`config.mk`:
```
export PLATFORM = asap7
export DESIGN_NAME = morse_encoder_flat
export DESIGN_NICKNAME = d
export VERILOG_FILES = /design/src/rtl/morse_encoder_if.sv /design/src/rtl/morse_encoder.sv /design/src/flat_wrapper.sv
export SDC_FILE = /design/constraint.sdc
export NUM_CORES = 1
export LEC_CHECK = 0
export CORE_AREA = 1 1 8.4 8.6
export CORNER = WC
export DETAILED_ROUTE_END_ITERATION = 10
export DIE_AREA = 0 0 9.4 9.6
export DONT_BUFFER_PORTS = 1
export GPL_TIMING_DRIVEN = 0
export PLACE_DENSITY_LB_ADDON = 0.2
export SKIP_CTS_REPAIR_TIMING = 1
export SYNTH_ARGS = -nofsm -noshare
export SYNTH_HDL_FRONTEND = slang
export SYNTH_SLANG_ARGS = --single-unit
```
`constraint.sdc`:
```
# times in ps, capacitances in fF
create_clock -name clk -period 1450 [get_ports clk]
set_input_delay 290 -clock clk [delete_from_list [all_inputs] [get_ports clk]]
set_output_delay 290 -clock clk [all_outputs]
set_load 1 [all_outputs]
```
`src/rtl/morse_encoder_if.sv`:
```
// Letter request/status bundle between a Morse letter source and the encoder.
// The source drives the request side; the encoder drives tx/busy/done.
interface morse_if;
  logic       start;
  logic [2:0] len;
  logic [4:0] pattern;
  logic       abort;
  logic       tx;
  logic       busy;
  logic       done;

  modport master (output start, len, pattern, abort, input  tx, busy, done);
  modport slave  (input  start, len, pattern, abort, output tx, busy, done);
endinterface

```
`src/rtl/morse_encoder.sv`:
```
// Sends one Morse letter (1..5 elements, LSB first) as timed tone on/off units.
// Dot = 1 unit, dash = 3 units, element gap = 1 unit, letter gap = 3 units.
module morse_encoder #(
`ifdef SIM
  parameter int unsigned      T_BIT  = 4,
  parameter logic [T_BIT-1:0] T_UNIT = 4'd2
`else
  parameter int unsigned      T_BIT  = 26,
  parameter logic [T_BIT-1:0] T_UNIT = 26'hBE_BC20
`endif
) (
  input  logic   clk,
  input  logic   n_rst,
  morse_if.slave bus
);

  typedef enum logic [2:0] {IDLE, MARK, SPACE, LGAP, DONE} state_t;

  localparam logic [T_BIT-1:0] CYC_LAST = T_UNIT - T_BIT'(1);

  state_t           state_q, state_d;
  logic [T_BIT-1:0] cyc_q, cyc_d;
  logic [1:0]       unit_q, unit_d;
  logic [2:0]       idx_q, idx_d;
  logic [2:0]       len_q, len_d;
  logic [4:0]       pat_q, pat_d;
  logic             tx_q, tx_d;
  logic             busy_q, busy_d;
  logic             done_q, done_d;

  logic [1:0] last_unit;
  logic       unit_end;
  logic       len_ok;

  assign len_ok = (bus.len != 3'd0) && (bus.len <= 3'd5);

  // Durations are counted in whole units so the cycle counter never needs 3*T_UNIT.
  always_comb begin
    last_unit = 2'd0;
    case (state_q)
      MARK:    last_unit = pat_q[idx_q] ? 2'd2 : 2'd0;
      LGAP:    last_unit = 2'd1;
      default: last_unit = 2'd0;
    endcase
  end

  assign unit_end = (cyc_q == CYC_LAST) && (unit_q == last_unit);

  always_comb begin
    state_d = state_q;
    idx_d   = idx_q;
    len_d   = len_q;
    pat_d   = pat_q;
    if (cyc_q == CYC_LAST) begin
      cyc_d  = '0;
      unit_d = unit_q + 2'd1;
    end else begin
      cyc_d  = cyc_q + T_BIT'(1);
      unit_d = unit_q;
    end

    case (state_q)
      IDLE: begin
        cyc_d  = '0;
        unit_d = '0;
        if (bus.start && !bus.abort && len_ok) begin
          len_d   = bus.len;
          pat_d   = bus.pattern;
          idx_d   = 3'd0;
          state_d = MARK;
        end
      end
      MARK:  if (unit_end) state_d = SPACE;
      SPACE: begin
        if (unit_end) begin
          if (idx_q == len_q - 3'd1) begin
            state_d = LGAP;
          end else begin
            idx_d   = idx_q + 3'd1;
            state_d = MARK;
          end
        end
      end
      LGAP:    if (unit_end) state_d = DONE;
      DONE:    state_d = IDLE;
      default: state_d = IDLE;
    endcase

    if (state_q != IDLE && bus.abort) begin
      state_d = IDLE;
      idx_d   = 3'd0;
    end

    if (state_d != state_q) begin
      cyc_d  = '0;
      unit_d = '0;
    end

    tx_d   = (state_d == MARK);
    busy_d = (state_d != IDLE);
    done_d = (state_d == DONE);
  end

  always_ff @(posedge clk) begin
    if (!n_rst) begin
      state_q <= IDLE;
      cyc_q   <= '0;
      unit_q  <= '0;
      idx_q   <= '0;
      len_q   <= '0;
      pat_q   <= '0;
      tx_q    <= 1'b0;
      busy_q  <= 1'b0;
      done_q  <= 1'b0;
    end else begin
      state_q <= state_d;
      cyc_q   <= cyc_d;
      unit_q  <= unit_d;
      idx_q   <= idx_d;
      len_q   <= len_d;
      pat_q   <= pat_d;
      tx_q    <= tx_d;
      busy_q  <= busy_d;
      done_q  <= done_d;
    end
  end

  assign bus.tx   = tx_q;
  assign bus.busy = busy_q;
  assign bus.done = done_q;

endmodule

```
`src/flat_wrapper.sv`:
```
// flat-port wrapper written by rule: the top's interface ports become plain ports
module morse_encoder_flat 
#(

  parameter int unsigned      T_BIT  = 26,
  parameter logic [T_BIT-1:0] T_UNIT = 26'hBE_BC20

)
  (clk, n_rst, bus_start, bus_len, bus_pattern, bus_abort, bus_tx, bus_busy, bus_done);
  morse_if bus_i ();
  input  logic clk;
  input  logic n_rst;
  input wire logic [$bits(bus_i.start)-1:0] bus_start;
  input wire logic [$bits(bus_i.len)-1:0] bus_len;
  input wire logic [$bits(bus_i.pattern)-1:0] bus_pattern;
  input wire logic [$bits(bus_i.abort)-1:0] bus_abort;
  output wire logic [$bits(bus_i.tx)-1:0] bus_tx;
  output wire logic [$bits(bus_i.busy)-1:0] bus_busy;
  output wire logic [$bits(bus_i.done)-1:0] bus_done;
  assign bus_i.start = bus_start;
  assign bus_i.len = bus_len;
  assign bus_i.pattern = bus_pattern;
  assign bus_i.abort = bus_abort;
  assign bus_tx = bus_i.tx;
  assign bus_busy = bus_i.busy;
  assign bus_done = bus_i.done;
  morse_encoder #(.T_BIT(T_BIT), .T_UNIT(T_UNIT)) u_core (.clk(clk), .n_rst(n_rst), .bus(bus_i));
endmodule
```
Word-level counts from Yosys, hierarchy flattened
Cells that the tools add are included.
W data, S select, Z words.
Operators by class
  mux-type cells: 15
  bitwise operators: 1
  $lt $le $gt $ge: 2
  add/subtract/negate cells: 4
  divide/modulo/power cells: 0
  equality and inequality tests: 12
  reductions and logical operators: 16
  multipliers: 0
  shift-type cells: 0
Operators by type and width (count)
  $add A26 B1 Y26 const B: 1
  $eq A26 B24 Y1 const B: 1
  $mux W3: 8
  $pmux W3 S4: 1
  $reduce_bool A3 Y1: 3
  $eq A3 B1 Y1 const B: 2
  $eq A3 B2 Y1 const B: 2
  $pmux W3 S2: 1
  $logic_and A1 B1 Y1: 5
  $lt A3 B4 Y1 const B: 1
  $mux W2: 2
  $ne A2 B1 Y1 const B: 2
  $pmux W2 S2: 1
  $reduce_and A4 Y1: 1
  $reduce_or A4 Y1: 1
  $add A3 B1 Y3 const B: 1
  $bmux W1 S3: 1
  $eq A3 B3 Y1: 1
  $eq A3 B3 Y1 const B: 1
  $le A3 B3 Y1 const B: 1
  $logic_not A3 Y1: 1
  $ne A3 B3 Y1: 1
  $reduce_or A3 Y1: 1
  $sub A3 B1 Y3 const B: 1
  other kinds (9): 9
Word-level totals
  latch bits: 0
  memory bits (writable): 0
  bits in registers: 45
  word-level logic and storage cells: 59
  bits in read-only memories: 0
  memories kept: 0
  input bits: 12

Depth between registers and ports, before layout
Gate-level depths: netlist of the first run.
  word-level depth: 11
  depth in mapped cells: 11

Least setup slack after synthesis of the first run
No wires, ideal clock.
  path kind: input-to-reg
  from: in bus_abort
  to: reg u_core.cyc_q[13]
  buffers on the path: 3
  arrival time: 676.1 ps
  slack: 743.9 ps
  data required time: 1420.0 ps
  stages on the path: 8
  cell sequence: BUFx2 OR3x1 OR3x1 AO32x1 OR4x1 BUFx2 BUFx2 NOR2x1
On the way
  cells in the longest elaborated chain, start to end: 8
  elaborated cells on any way between the ends: 9
Ends and longest elaborated chain
  start: declaration: line flat_wrapper.sv:16  | input wire logic [$bits(bus_i.abort)-1:0] bus_abort;
  $logic_not A1 Y1: line morse_encoder.sv:66  | if (bus.start && !bus.abort && len_ok) begin
  $logic_and A1 B1 Y1 (2 in a row): line morse_encoder.sv:66
  $mux W3: line morse_encoder.sv:66
  $pmux W3 S4: line morse_encoder.sv:62  | case (state_q)
  $mux W3 (*): line morse_encoder.sv:89  | if (state_q != IDLE && bus.abort) begin
  $ne A3 B3 Y1 (*): line morse_encoder.sv:94  | if (state_d != state_q) begin
  $reduce_or A4 Y1 (no line) (*)
  end signal: assignment: line morse_encoder.sv:117  | cyc_q <= cyc_d;
  end: declaration: line morse_encoder.sv:22  | logic [T_BIT-1:0] cyc_q, cyc_d;
Mark *: on every way between the ends. The rest lies on a longest branch, timed or not.
A chain may end at the register's enable or synchronous reset.

Final worst setup path of the first run
  from: reg u_core.cyc_q[0]
  to: reg u_core.cyc_q[22]
On the way
  cells in the longest elaborated chain, start to end: 7
  elaborated cells on any way between the ends: 10
Ends and longest elaborated chain
  $eq A26 B24 Y1: line morse_encoder.sv:47, morse_encoder.sv:54
  $logic_and A1 B1 Y1: line morse_encoder.sv:47  | assign unit_end = (cyc_q == CYC_LAST) && (unit_q == last_unit);
  $mux W3 (on tied branches): line morse_encoder.sv:84, morse_encoder.sv:73, morse_encoder.sv:75
  $pmux W3 S4: line morse_encoder.sv:62
  $mux W3: line morse_encoder.sv:89
  $ne A3 B3 Y1: line morse_encoder.sv:94
  $reduce_or A4 Y1 (no line)
Parallel ways exist; a longest one is shown, timed or not.

==> summary.md, run 1 <==
| Metric | Value |
|---|---|
| Status | finished, final reports clean |
| Worst vdd ir | between 0.3 and 0.4 mV |
| Warnings from Yosys | 1 |
| Total track usage | 0.0748 |
| Final ANT Viol Nets | 0 |
| Rows | 27 |
| Num ports | 15 |
| H-tree levels | 2 |
| Fmax achieved | 1.36 GHz |
| Pre-Repair DR Iteration Count | 3 |
| Gr ovfl total | 0 |
| Initial core utilization | 0.646 |
| Routing usage on M2 | 0.156 |
| Clock Sinks | 44 |
| Die Ht | 9.60 um |
| Final hold violation count | 0 |
| Fin. max-slew vios | 0 |
| Crit. End Element | flop |
| Vias in the first global route | 2133 |
| Crit Path Category | reg2reg |
| GPL Wtd Cong | 0.536 |
| 1st-iter DRT viols | 35 |
| Hpwl dp | 381 um |
| Worst setup margin | 717 ps |
| Worst EP required | ~1500 ps |
| # setup viols final | 0 |
| Setup TNS | 0 ps |
| Worst-path clk slew | 67 ps |
| Maxcap violations | 0 |
| Synth unique cells | 28 |
| Area occupied by multi-input gates | 19.7 sq um |
| Drt wl/cell | 1.59 um |
| Dpl ws | between 700 and 800 ps |
| Syn nets | 274 |
| Sequential Area | 12.8 sq um |
| DRC | 0 |
| Num CTS Buffers | 5 |
| Layout Nets | 281 |
| RSZ-0062 raised after global routing | no |
| Crit path DAT | roughly 800 ps |
| Clock tree buffer depth | 2 |
| CP startpoint kind | flop |
| Placed cells | 316 |
| Fillers | 285 |
| Critical path peak fanout | 9 |
| Fin crit share | 0.506 |
| Max Clock Skew | 10.2 ps |
| Mapped Avg Cell Area | between 0.1 and 0.15 sq um |
| Synth-to-Final Area Change | 7.42% |
| Skew-Pair Late Insertion Delay | 86 ps |
| Post-synthesis sequential area ratio | 0.371 |
| Leakage | 443 nW |
| Synthesized flop and latch total | 44 |
| Global-route M4 utilization | 0.0265 |
| Max transition margin | 0.576 |
| Worst Tran Pin Value | ~140 ps |
| Largest net degree at the start of global routing | 16 |
| Grt M3 use | 0.160 |
| Grt peak-use layer | M3 |
| Cell area after layout | ~37 sq um |
| Pwr/cell area | 1420 mW/mm^2 |
| Clock tree from TritonCTS | done |
| First-pass GRT wire length | approximately 870 um |
| Syn Inst Count | between 200 and 300 |
| Number of vias per cell | 6.85 |
| Die X | 9.40 um |
| Port-buffer cells | 0 |
| Die area | 90.2 sq um |
| Final Non-Filler Cells | roughly 320 |
| Cell Area, Synth | 34.6 sq um |
| Share of cells above drive strength 1 | 0.281 |
| Final WL | 515 um |
| Total core area | around 54 sq um |
| DP Area | 36.1 sq um |
| Clock root cell | BUFx2 |
| DR vias | 2218 |
| Post-layout min period | 733 ps |
| Inserted Diodes | 0 |
| Worst hold path type | reg2reg |
| Hold slack | roughly 98 ps |
==> cell families after synthesis <==
logic type | Yosys count | share of synthesized area
buffers and inverters | 34 | 0.0595
xor gates and xnor gates | 18 | 0.0839
and+or+nand+nor | 131 | 0.360
DFF | 44 | 0.371
AOI/OAI and AO/OA | 35 | 0.125
==> worst paths after layout <==
path,from,end,slack (ps),cells past startpoint
max,u_core.cyc_q[0]$_SDFF_PP0_,u_core.cyc_q[22]$_SDFF_PP0_,717,9
min,u_core.cyc_q[4]$_SDFF_PP0_,u_core.cyc_q[4]$_SDFF_PP0_,98,2
max reg2reg,u_core.cyc_q[0]$_SDFF_PP0_,u_core.cyc_q[22]$_SDFF_PP0_,717,9
min reg2reg,u_core.cyc_q[4]$_SDFF_PP0_,u_core.cyc_q[4]$_SDFF_PP0_,98,2
==> layer usage <==
metal	part of all wire	wire (um)	vias up
M1	-	-	925
M2	0.42	214	1201
M3	0.50	258	81
M4	0.062	32	11
M5	0.019	10	0
M6	0	0	0
M7	0	0	-
==> worst max-delay path, cell delays in order, from the launching register on <==
cell and delay, ps:
DFFHQNx1 114, OR5x1 79, BUFx3 43, OR3x1 66, OR5x1 98, OR4x1 88
OR4x1 90, OR3x1 62, NAND2x1 22, AND4x1 48
==> per-stage QoR <==
step / utilization / total power, W
3_5_place_dp: 0.675 / 0.0000350
5_1_grt: 0.694 / 0.0000539
4_1_cts: 0.694 / 0.0000530
2_1_floorplan: - / 0.0000346
3_3_place_gp: 0.675 / 0.0000350
6_report: 0.694 / 0.0000528
==> cell usage in the layout (no fill, tap or decap) <==
cell type,instances
DFFHQNx1,44
NAND2x1,29
BUFx2,23
NOR2x1,22
OR3x1,16
INVx1,15
OR4x1,15
XNOR2x2,14
AND4x1,14
OA211x2,10
OR2x2,8
AND2x2,8
OAI21x1,8
AND3x1,7
OR5x1,6
AO21x1,5
NAND3x1,3
AO211x2,3
OA21x2,3
XOR2x2,3
NOR3x1,2
AO32x1,2
AOI21x1,2
BUFx3,1
XNOR2x1,1
AOI22x1,1
AND5x1,1
AOI211x1,1
INVx6,1
INVx3,1
BUFx24,1
==> sequential cells by signal (all words and copies together), names as in the netlist <==
register / count
u_core.unit_q: 2
u_core.idx_q: 3
u_core.cyc_q: 26
u_core.bus.busy: 1
u_core.state_q: 3
u_core.len_q: 3
u_core.pat_q: 5
u_core.bus.tx: 1
==> area by class of cell <==
class	count	area share
sequential	44	0.346
buffer	19	0.0377
inverter	15	0.0177
clock buffer	6	0.0216
multi-input combinational	184	0.530
clock inverter	2	0.00510
tap	54	0.0424
==> report_power, final <==
part | switching (W) | internal [W]
logic | 0.00000210 | 0.00000211
registers | 0.000000377 | 0.0000288
clock network | 0.0000100 | 0.00000891
==> synth_stat cells <==
library cell / count / area share
AND4x1: 14 / 0.041
OA211x2: 10 / 0.034
INVx1: 15 / 0.019
AND3x1: 7 / 0.018
AO32x1: 2 / 0.0067
AND5x1: 1 / 0.0034
AO21x1: 5 / 0.013
NOR3x1: 2 / 0.0093
BUFx3: 1 / 0.0025
XNOR2x1: 1 / 0.0051
AOI22x1: 1 / 0.0042
OA21x2: 3 / 0.0089
AOI21x1: 2 / 0.0067
NAND2x1: 29 / 0.073
OR2x2: 8 / 0.020
OAI21x1: 8 / 0.027
OR3x1: 16 / 0.040
DFFHQNx1: 44 / 0.37
NAND3x1: 3 / 0.014
AOI211x1: 1 / 0.0051
NOR2x1: 22 / 0.056
AO211x2: 3 / 0.020
AND2x2: 8 / 0.020
OR4x1: 15 / 0.044
XOR2x2: 3 / 0.014
BUFx2: 18 / 0.038
XNOR2x2: 14 / 0.065
OR5x1: 6 / 0.020
No activity file was read; power rests on OpenSTA's default activity.
==> run 2, diff against run 1 <==
--- a/config.mk
+++ b/config.mk
@@ -5,10 +5,10 @@
 export SDC_FILE = /design/constraint.sdc
 export NUM_CORES = 1
 export LEC_CHECK = 0
-export CORE_AREA = 1 1 8.4 8.6
+export CORE_AREA = 1 1 8.6 8.8
 export CORNER = WC
 export DETAILED_ROUTE_END_ITERATION = 10
-export DIE_AREA = 0 0 9.4 9.6
+export DIE_AREA = 0 0 9.6 9.8
 export DONT_BUFFER_PORTS = 1
 export GPL_TIMING_DRIVEN = 0
 export PLACE_DENSITY_LB_ADDON = 0.2
==> constraint.sdc (replaced) <==
# times in ps, capacitances in fF
create_clock -name clk -period 685 [get_ports clk]
set_input_delay 137 -clock clk [delete_from_list [all_inputs] [get_ports clk]]
set_output_delay 137 -clock clk [all_outputs]
set_load 1 [all_outputs]
==> run 2 against run 1 <==
Net effect:
- the run now ends with setup timing unresolved
- die area increased by 4.3%
- critical endpoint unchanged
- routed wire length increased by 4.5%
- largest cell class unchanged
- worst hold slack lost 48 ps
==> summary.md, run 2 (synthesized netlist as in run 1, its figures left out) <==
| Metric | Value |
|---|---|
| Dpl ws | -28.0 ps (-745 ps) |
| Fillers | 313 (+9.8%) |
| M3 WL | 282 um (+9.3%) |
| Grt M3 use | 0.146 (-0.0136) |
| Hpwl dp | 388 um (+2.0%) |
| Crit Path Category | reg2reg |
| Clock Sinks | 44 (unchanged) |
| Global-route M4 utilization | 0.0286 (+0.00218) |
| Num ports | 15 (unchanged) |
| Post-layout min period | 687 ps (-45.8 ps) |
| Largest net degree at the start of global routing | 15 (-1) |
| Routed length on M2 | 211 um (-1.4%) |
| Clock root cell | BUFx2 |
| Clock tree from TritonCTS | done |
| Gr ovfl total | 0 (unchanged) |
| Final WL | 538 um (+4.5%) |
| Die Ht | 9.80 um (+2.1%) |
| Skew-Pair Late Insertion Delay | 85 ps (about the same) |
| Hold slack | 49.9 ps (-48.0 ps) |
| Number of vias per cell | 6.74 (-1.5%) |
| Grt peak-use layer | M2 |
| RSZ-0062 raised after global routing | yes |
| Reg2Reg Depth | 9 (unchanged) |
| Cell chain of the critical path | OR5x1, BUFx3, OR3x1, OR5x1, OR4x1, OR4x1, OR3x1, NAND2x1, AND4x1 |
| Total track usage | 0.0721 (-0.00263) |
| First-pass GRT wire length | 884 um (+1.5%) |
| Commonest non-fill, non-tap cell in the layout | DFFHQNx1 |
| Inserted Diodes | 0 (unchanged) |
| RR Startpoint | u_core.cyc_q[0]$_SDFF_PP0_ |
| Worst EP required | 749 ps (-764 ps) |
| Die X | 9.60 um (+2.1%) |
| Maxcap violations | 0 (unchanged) |
| Crit. End Element | flop |
| M4 wire length | 33 um (+3.1%) |
| Pwr/cell area | 2680 mW/mm^2 (+89%) |
| Status | complete, but fails checks |
| Critical path peak fanout | 9 (unchanged) |
| Final ANT Viol Nets | 0 (unchanged) |
| Worst setup margin | -2.47 ps (-719 ps) |
| RR Endpoint | u_core.cyc_q[22]$_SDFF_PP0_ |
| DRC | 0 (unchanged) |
| H-tree levels | 2 (unchanged) |
| Worst hold path cell count | 2 (unchanged) |
| Synth-to-Final Area Change | 8.94% |
| Final core occ | 0.659 (-0.0347) |
| CP startpoint kind | flop |
| R2R setup slack | -2 ps (-719 ps) |
| GPL Wtd Cong | 0.544 (+1.5%) |
| Total core area | 57.2 sq um (+6.8%) |
| Largest reg by FF count | u_core.cyc_q |
| Max FFs per register | 26 (unchanged) |
| Leakage | 452 nW (+1.9%) |
| DR vias | 2273 (+2.5%) |
| Failing checks | setup timing |
| Drt wl/cell | 1.60 um (+0.44%) |
| Max stage delay on crit path | 108 ps (-6 ps) |
| Hold Startpoint | n_rst |
| Worst-path clk slew | 66 ps (about the same) |
| Total power | 0.000101 W (+91%) |
| Die area | 94.1 sq um (+4.3%) |
| Critical path's slowest cell | DFFHQNx1 |
| Port-buffer cells | 0 (unchanged) |
| Crit path DAT | 752 ps (-45 ps) |
| Hold EP | u_core.state_q[2]$_SDFF_PN0_ |
| Fmax achieved | 1.45 GHz (+6.7%) |
| Fin. max-slew vios | 0 (unchanged) |
| Pre-Repair DR Iteration Count | 3 (unchanged) |
| Final hold violation count | 0 (unchanged) |
| Worst Tran Pin Value | 138 ps (+1.89 ps) |
| Num CTS Buffers | 5 (unchanged) |
| Fin crit share | 1.00 (+0.498) |
| Max Clock Skew | 9.94 ps (-0.282 ps) |
| # setup viols final | 1 (+1) |
| 1st-iter DRT viols | 22 (-37%) |
| Clock tree buffer depth | 2 (unchanged) |
| Rows | 28 (+3.7%) |
| Worst hold path type | in2reg |
| Max transition margin | 0.570 (-0.00591) |
| Initial core utilization | 0.605 (-0.0409) |
| Worst vdd ir | 0.666 mV (+94%) |
| Routing usage on M2 | 0.156 (about the same) |
| Biggest regs | u_core.cyc_q (26), u_core.pat_q (5) |
| Layout Nets | 292 (+3.9%) |
| Sequential Area | 12.8 sq um (unchanged) |
| Vias in the first global route | 2098 (-1.6%) |
| Share of cells above drive strength 1 | 0.310 (+0.0281) |
| Area occupied by multi-input gates | 19.7 sq um (unchanged) |
| Most frequent cells in the layout | 44 x DFFHQNx1, 34 x BUFx2, 29 x NAND2x1, 22 x NOR2x1, 16 x OR3x1 |
run 2: worst max-delay path by stage:
stage,depth (start not counted),startpoint,slack (ps),endpoint
floorplan,9,u_core.cyc_q[0]$_SDFF_PP0_,7,u_core.cyc_q[22]$_SDFF_PP0_
global placement,9,u_core.cyc_q[0]$_SDFF_PP0_,-25,u_core.cyc_q[22]$_SDFF_PP0_
global route,9,u_core.cyc_q[0]$_SDFF_PP0_,-16,u_core.cyc_q[22]$_SDFF_PP0_
finish,9,u_core.cyc_q[0]$_SDFF_PP0_,-2,u_core.cyc_q[22]$_SDFF_PP0_
detailed placement,9,u_core.cyc_q[0]$_SDFF_PP0_,-28,u_core.cyc_q[22]$_SDFF_PP0_
CTS,9,u_core.cyc_q[0]$_SDFF_PP0_,-38,u_core.cyc_q[22]$_SDFF_PP0_
run 2: layout make-up:
type	instances	share of cell area
multi-input cells	184	0.523
clock inverters	2	0.00465
clock buffers	6	0.0128
well taps	56	0.0434
inverters	15	0.0174
repair buffers	12	0.0232
plain buffers	18	0.0352
flip-flops and latches	44	0.341
run 2: layer usage:
metal,part of all wire,vias to the layer above
M1,-,946
M2,0.39,1238
M3,0.52,76
M4,0.061,13
M5,0.020,0
M6,0,0
M7,0,-
run 2: power breakdown:
part | internal, W | switching [W] | leakage, nW
clock network | 0.00000932 | 0.0000205 | 9.43
logic | 0.00000450 | 0.00000449 | 330
registers | 0.0000610 | 0.000000737 | 112
run 2: critical path: cells and delay by family, from the launching register on:
kind | cells | cell delay [ps]
simple gates | 8 | 513
flops | 1 | 108
buf+inv | 1 | 44
run 2: per-stage QoR:
| stage | cells | TNS, ps | cell area, sq um |
|---|---|---|---|
| 2_1_floorplan | 262 | 0 | 34.6 |
| 3_3_place_gp | 318 | -56.1 | 36.2 |
| 3_5_place_dp | 318 | -68.1 | 36.2 |
| 4_1_cts | 326 | -138 | 36.9 |
| 5_1_grt | 337 | -21.8 | 37.7 |
| 6_report | 337 | -2.47 | 37.7 |
==> run 3, diff against run 2 <==
--- a/config.mk
+++ b/config.mk
@@ -12,6 +12,7 @@
 export DONT_BUFFER_PORTS = 1
 export GPL_TIMING_DRIVEN = 0
 export PLACE_DENSITY_LB_ADDON = 0.2
+export REMOVE_ABC_BUFFERS = 1
 export SKIP_CTS_REPAIR_TIMING = 1
 export SYNTH_ARGS = -nofsm -noshare
 export SYNTH_HDL_FRONTEND = slang
==> run 3 against run 2 <==
Net effect:
- the flow now finishes without violations
- worst setup slack gained 20 ps
- maximum frequency is 3.0% higher
- largest power group unchanged
- clock power fell by 2%
==> summary.md, run 3 (synthesized netlist as in run 1, its figures left out) <==
| Metric | Value |
|---|---|
| Post-layout min period | 667 ps (-20.0 ps) |
| Total core area | 57.2 sq um (unchanged) |
| Worst EP required | 748 ps (about the same) |
| Routed length on M2 | 208 um (-1.4%) |
| Final hold violation count | 0 (unchanged) |
| Sequential Area | 12.8 sq um (unchanged) |
| Skew-Pair Late Insertion Delay | 87 ps (+2 ps) |
| H-tree levels | 2 (unchanged) |
| Final core occ | 0.642 (-0.0166) |
| Max Clock Skew | 10.9 ps (+1.01 ps) |
| Fin crit share | 0.974 (-0.0292) |
| Switch share | 0.261 (+0.00646) |
| Area occupied by multi-input gates | 19.7 sq um (+0.15%) |
| Largest net degree at the start of global routing | 19 (+4) |
| Crit. End Element | flop |
| Critical path peak fanout | 6 (-3) |
| Drt wl/cell | 1.60 um (+0.15%) |
| Worst Tran Pin Value | 232 ps (+94.3 ps) |
| CP startpoint kind | flop |
| Comb pwr share | 0.076 (-0.016) |
| Final WL | 518 um (-3.7%) |
| 1st-iter DRT viols | 29 (+32%) |
| Inserted Diodes | 0 (unchanged) |
| Crit Path Category | reg2reg |
| Clock root cell | BUFx2 |
| Cell area after layout | 36.7 sq um (-2.5%) |
| Biggest regs | u_core.cyc_q (26), u_core.pat_q (5) |
| Fmax achieved | 1.50 GHz (+3.0%) |
| # setup viols final | 0 (-1) |
| Internal | 0.0000727 W (-2.9%) |
| Synth-to-Final Area Change | 6.20% |
| Fin. max-slew vios | 0 (unchanged) |
| Clock tree from TritonCTS | done |
| Sw power | 0.0000258 W (+0.44%) |
| Commonest non-fill, non-tap cell in the layout | DFFHQNx1 |
| Hpwl dp | 367 um (-5.5%) |
| Total track usage | 0.0706 (-0.00156) |
| Layout Nets | 279 (-4.5%) |
| Pwr/cell area | 2690 mW/mm^2 (+0.48%) |
| Crit path DAT | 731 ps (-21 ps) |
| Maxcap violations | 0 (unchanged) |
| Flop pwr share | 0.628 (+0.015) |
| M3 WL | 252 um (-11%) |
| Max FFs per register | 26 (unchanged) |
| Gr ovfl total | 0 (unchanged) |
| Most frequent cells in the layout | 44 x DFFHQNx1, 29 x NAND2x1, 22 x NOR2x1, 22 x BUFx2, 16 x OR3x1 |
| Vias in the first global route | 2043 (-2.6%) |
| Port-buffer cells | 0 (unchanged) |
| Share of cells above drive strength 1 | 0.284 (-0.0260) |
| Num CTS Buffers | 5 (unchanged) |
| DP Area | 34.8 sq um (-3.9%) |
| Largest reg by FF count | u_core.cyc_q |
| Die area | 94.1 sq um (unchanged) |
| Initial core utilization | 0.605 (unchanged) |
| Clock tree buffer depth | 2 (unchanged) |
| Total power | 0.0000989 W (-2.0%) |
| DR vias | 2239 (-1.5%) |
| GPL Wtd Cong | 0.507 (-6.8%) |
| Num ports | 15 (unchanged) |
| Pre-Repair DR Iteration Count | 2 (-1) |
| Leakage | 432 nW (-4.4%) |
| Max transition margin | 0.276 (-0.295) |
| Worst hold path type | in2reg |
| Die Ht | 9.80 um (unchanged) |
| Final ANT Viol Nets | 0 (unchanged) |
| Worst vdd ir | 0.708 mV (+6.4%) |
| Clock Sinks | 44 (unchanged) |
| Number of vias per cell | 6.91 (+2.5%) |
| First-pass GRT wire length | 860 um (-2.7%) |
| M4 wire length | 43 um (+30%) |
| Die X | 9.60 um (unchanged) |
| Worst-path clk slew | 67 ps (about the same) |
| Rows | 28 (unchanged) |
| Status | finished, final reports clean |
| RSZ-0062 raised after global routing | no |
| Clk pwr share | 0.297 (+0.002) |
| DRC | 0 (unchanged) |
| Fillers | 305 (-2.6%) |
[run 3: cell count changes in the layout (fill, tap and decap cells not counted), sizes merged]
cell	change
INV	+1
BUF	-14
[run 3: area by class of cell]
class | count | share of cell area
inverter | 15 | 0.0179
clock inverter | 3 | 0.00755
tap | 56 | 0.0445
clock buffer | 5 | 0.00993
sequential | 44 | 0.349
timing repair buffer | 17 | 0.0338
multi-input combinational | 184 | 0.537
[run 3: stage by stage]
step	hold slack (ps)	worst slack, ps	std cells	TNS [ps]
finish	46.9	17.6	324	0
global route	37.3	4.22	324	0
CTS	43.3	-57.4	307	-442
detailed placement	99.8	-44.7	299	-288
global placement	98.0	-42.0	299	-298
floorplan	94.9	-8.52	243	-15.6
[run 3: final timing paths]
kind / from / to / slack [ps] / cells after the start
worst max-delay path: u_core.cyc_q[1]$_SDFF_PP0_ / u_core.cyc_q[22]$_SDFF_PP0_ / 18 / 8
worst min-delay path: n_rst / u_core.state_q[1]$_SDFF_PN0_ / 47 / 1
worst max register to register: u_core.cyc_q[1]$_SDFF_PP0_ / u_core.cyc_q[22]$_SDFF_PP0_ / 18 / 8
worst min register to register: u_core.cyc_q[16]$_SDFF_PP0_ / u_core.cyc_q[16]$_SDFF_PP0_ / 106 / 2
[run 3: worst max-delay path, cell delays in order, from the launching register on]
cell and delay, ps:
DFFHQNx1 100, OR5x2 104, OR3x1 67, OR5x1 82, OR4x1 83, OR4x1 80
OR3x1 61, NAND2x1 21, AND4x1 47
[run 3: routing by layer]
metal	up-vias	global-route usage	share of wire
M3	93	0.139	0.49
M7	-	0	0
M4	16	0.0277	0.083
M2	1209	0.155	0.40
M1	921	-	-
M6	0	0	0
M5	0	0.0227	0.027
[run 3: power by group through the flow]
stage	combinational [W]	sequential, W	clock, W
final	0.00000750	0.0000621	0.0000293
after floorplan	0.00000661	0.0000645	0
after detailed placement	0.00000729	0.0000646	0
after global routing	0.00000791	0.0000622	0.0000317
after CTS	0.00000732	0.0000621	0.0000297
after global placement	0.00000726	0.0000646	0
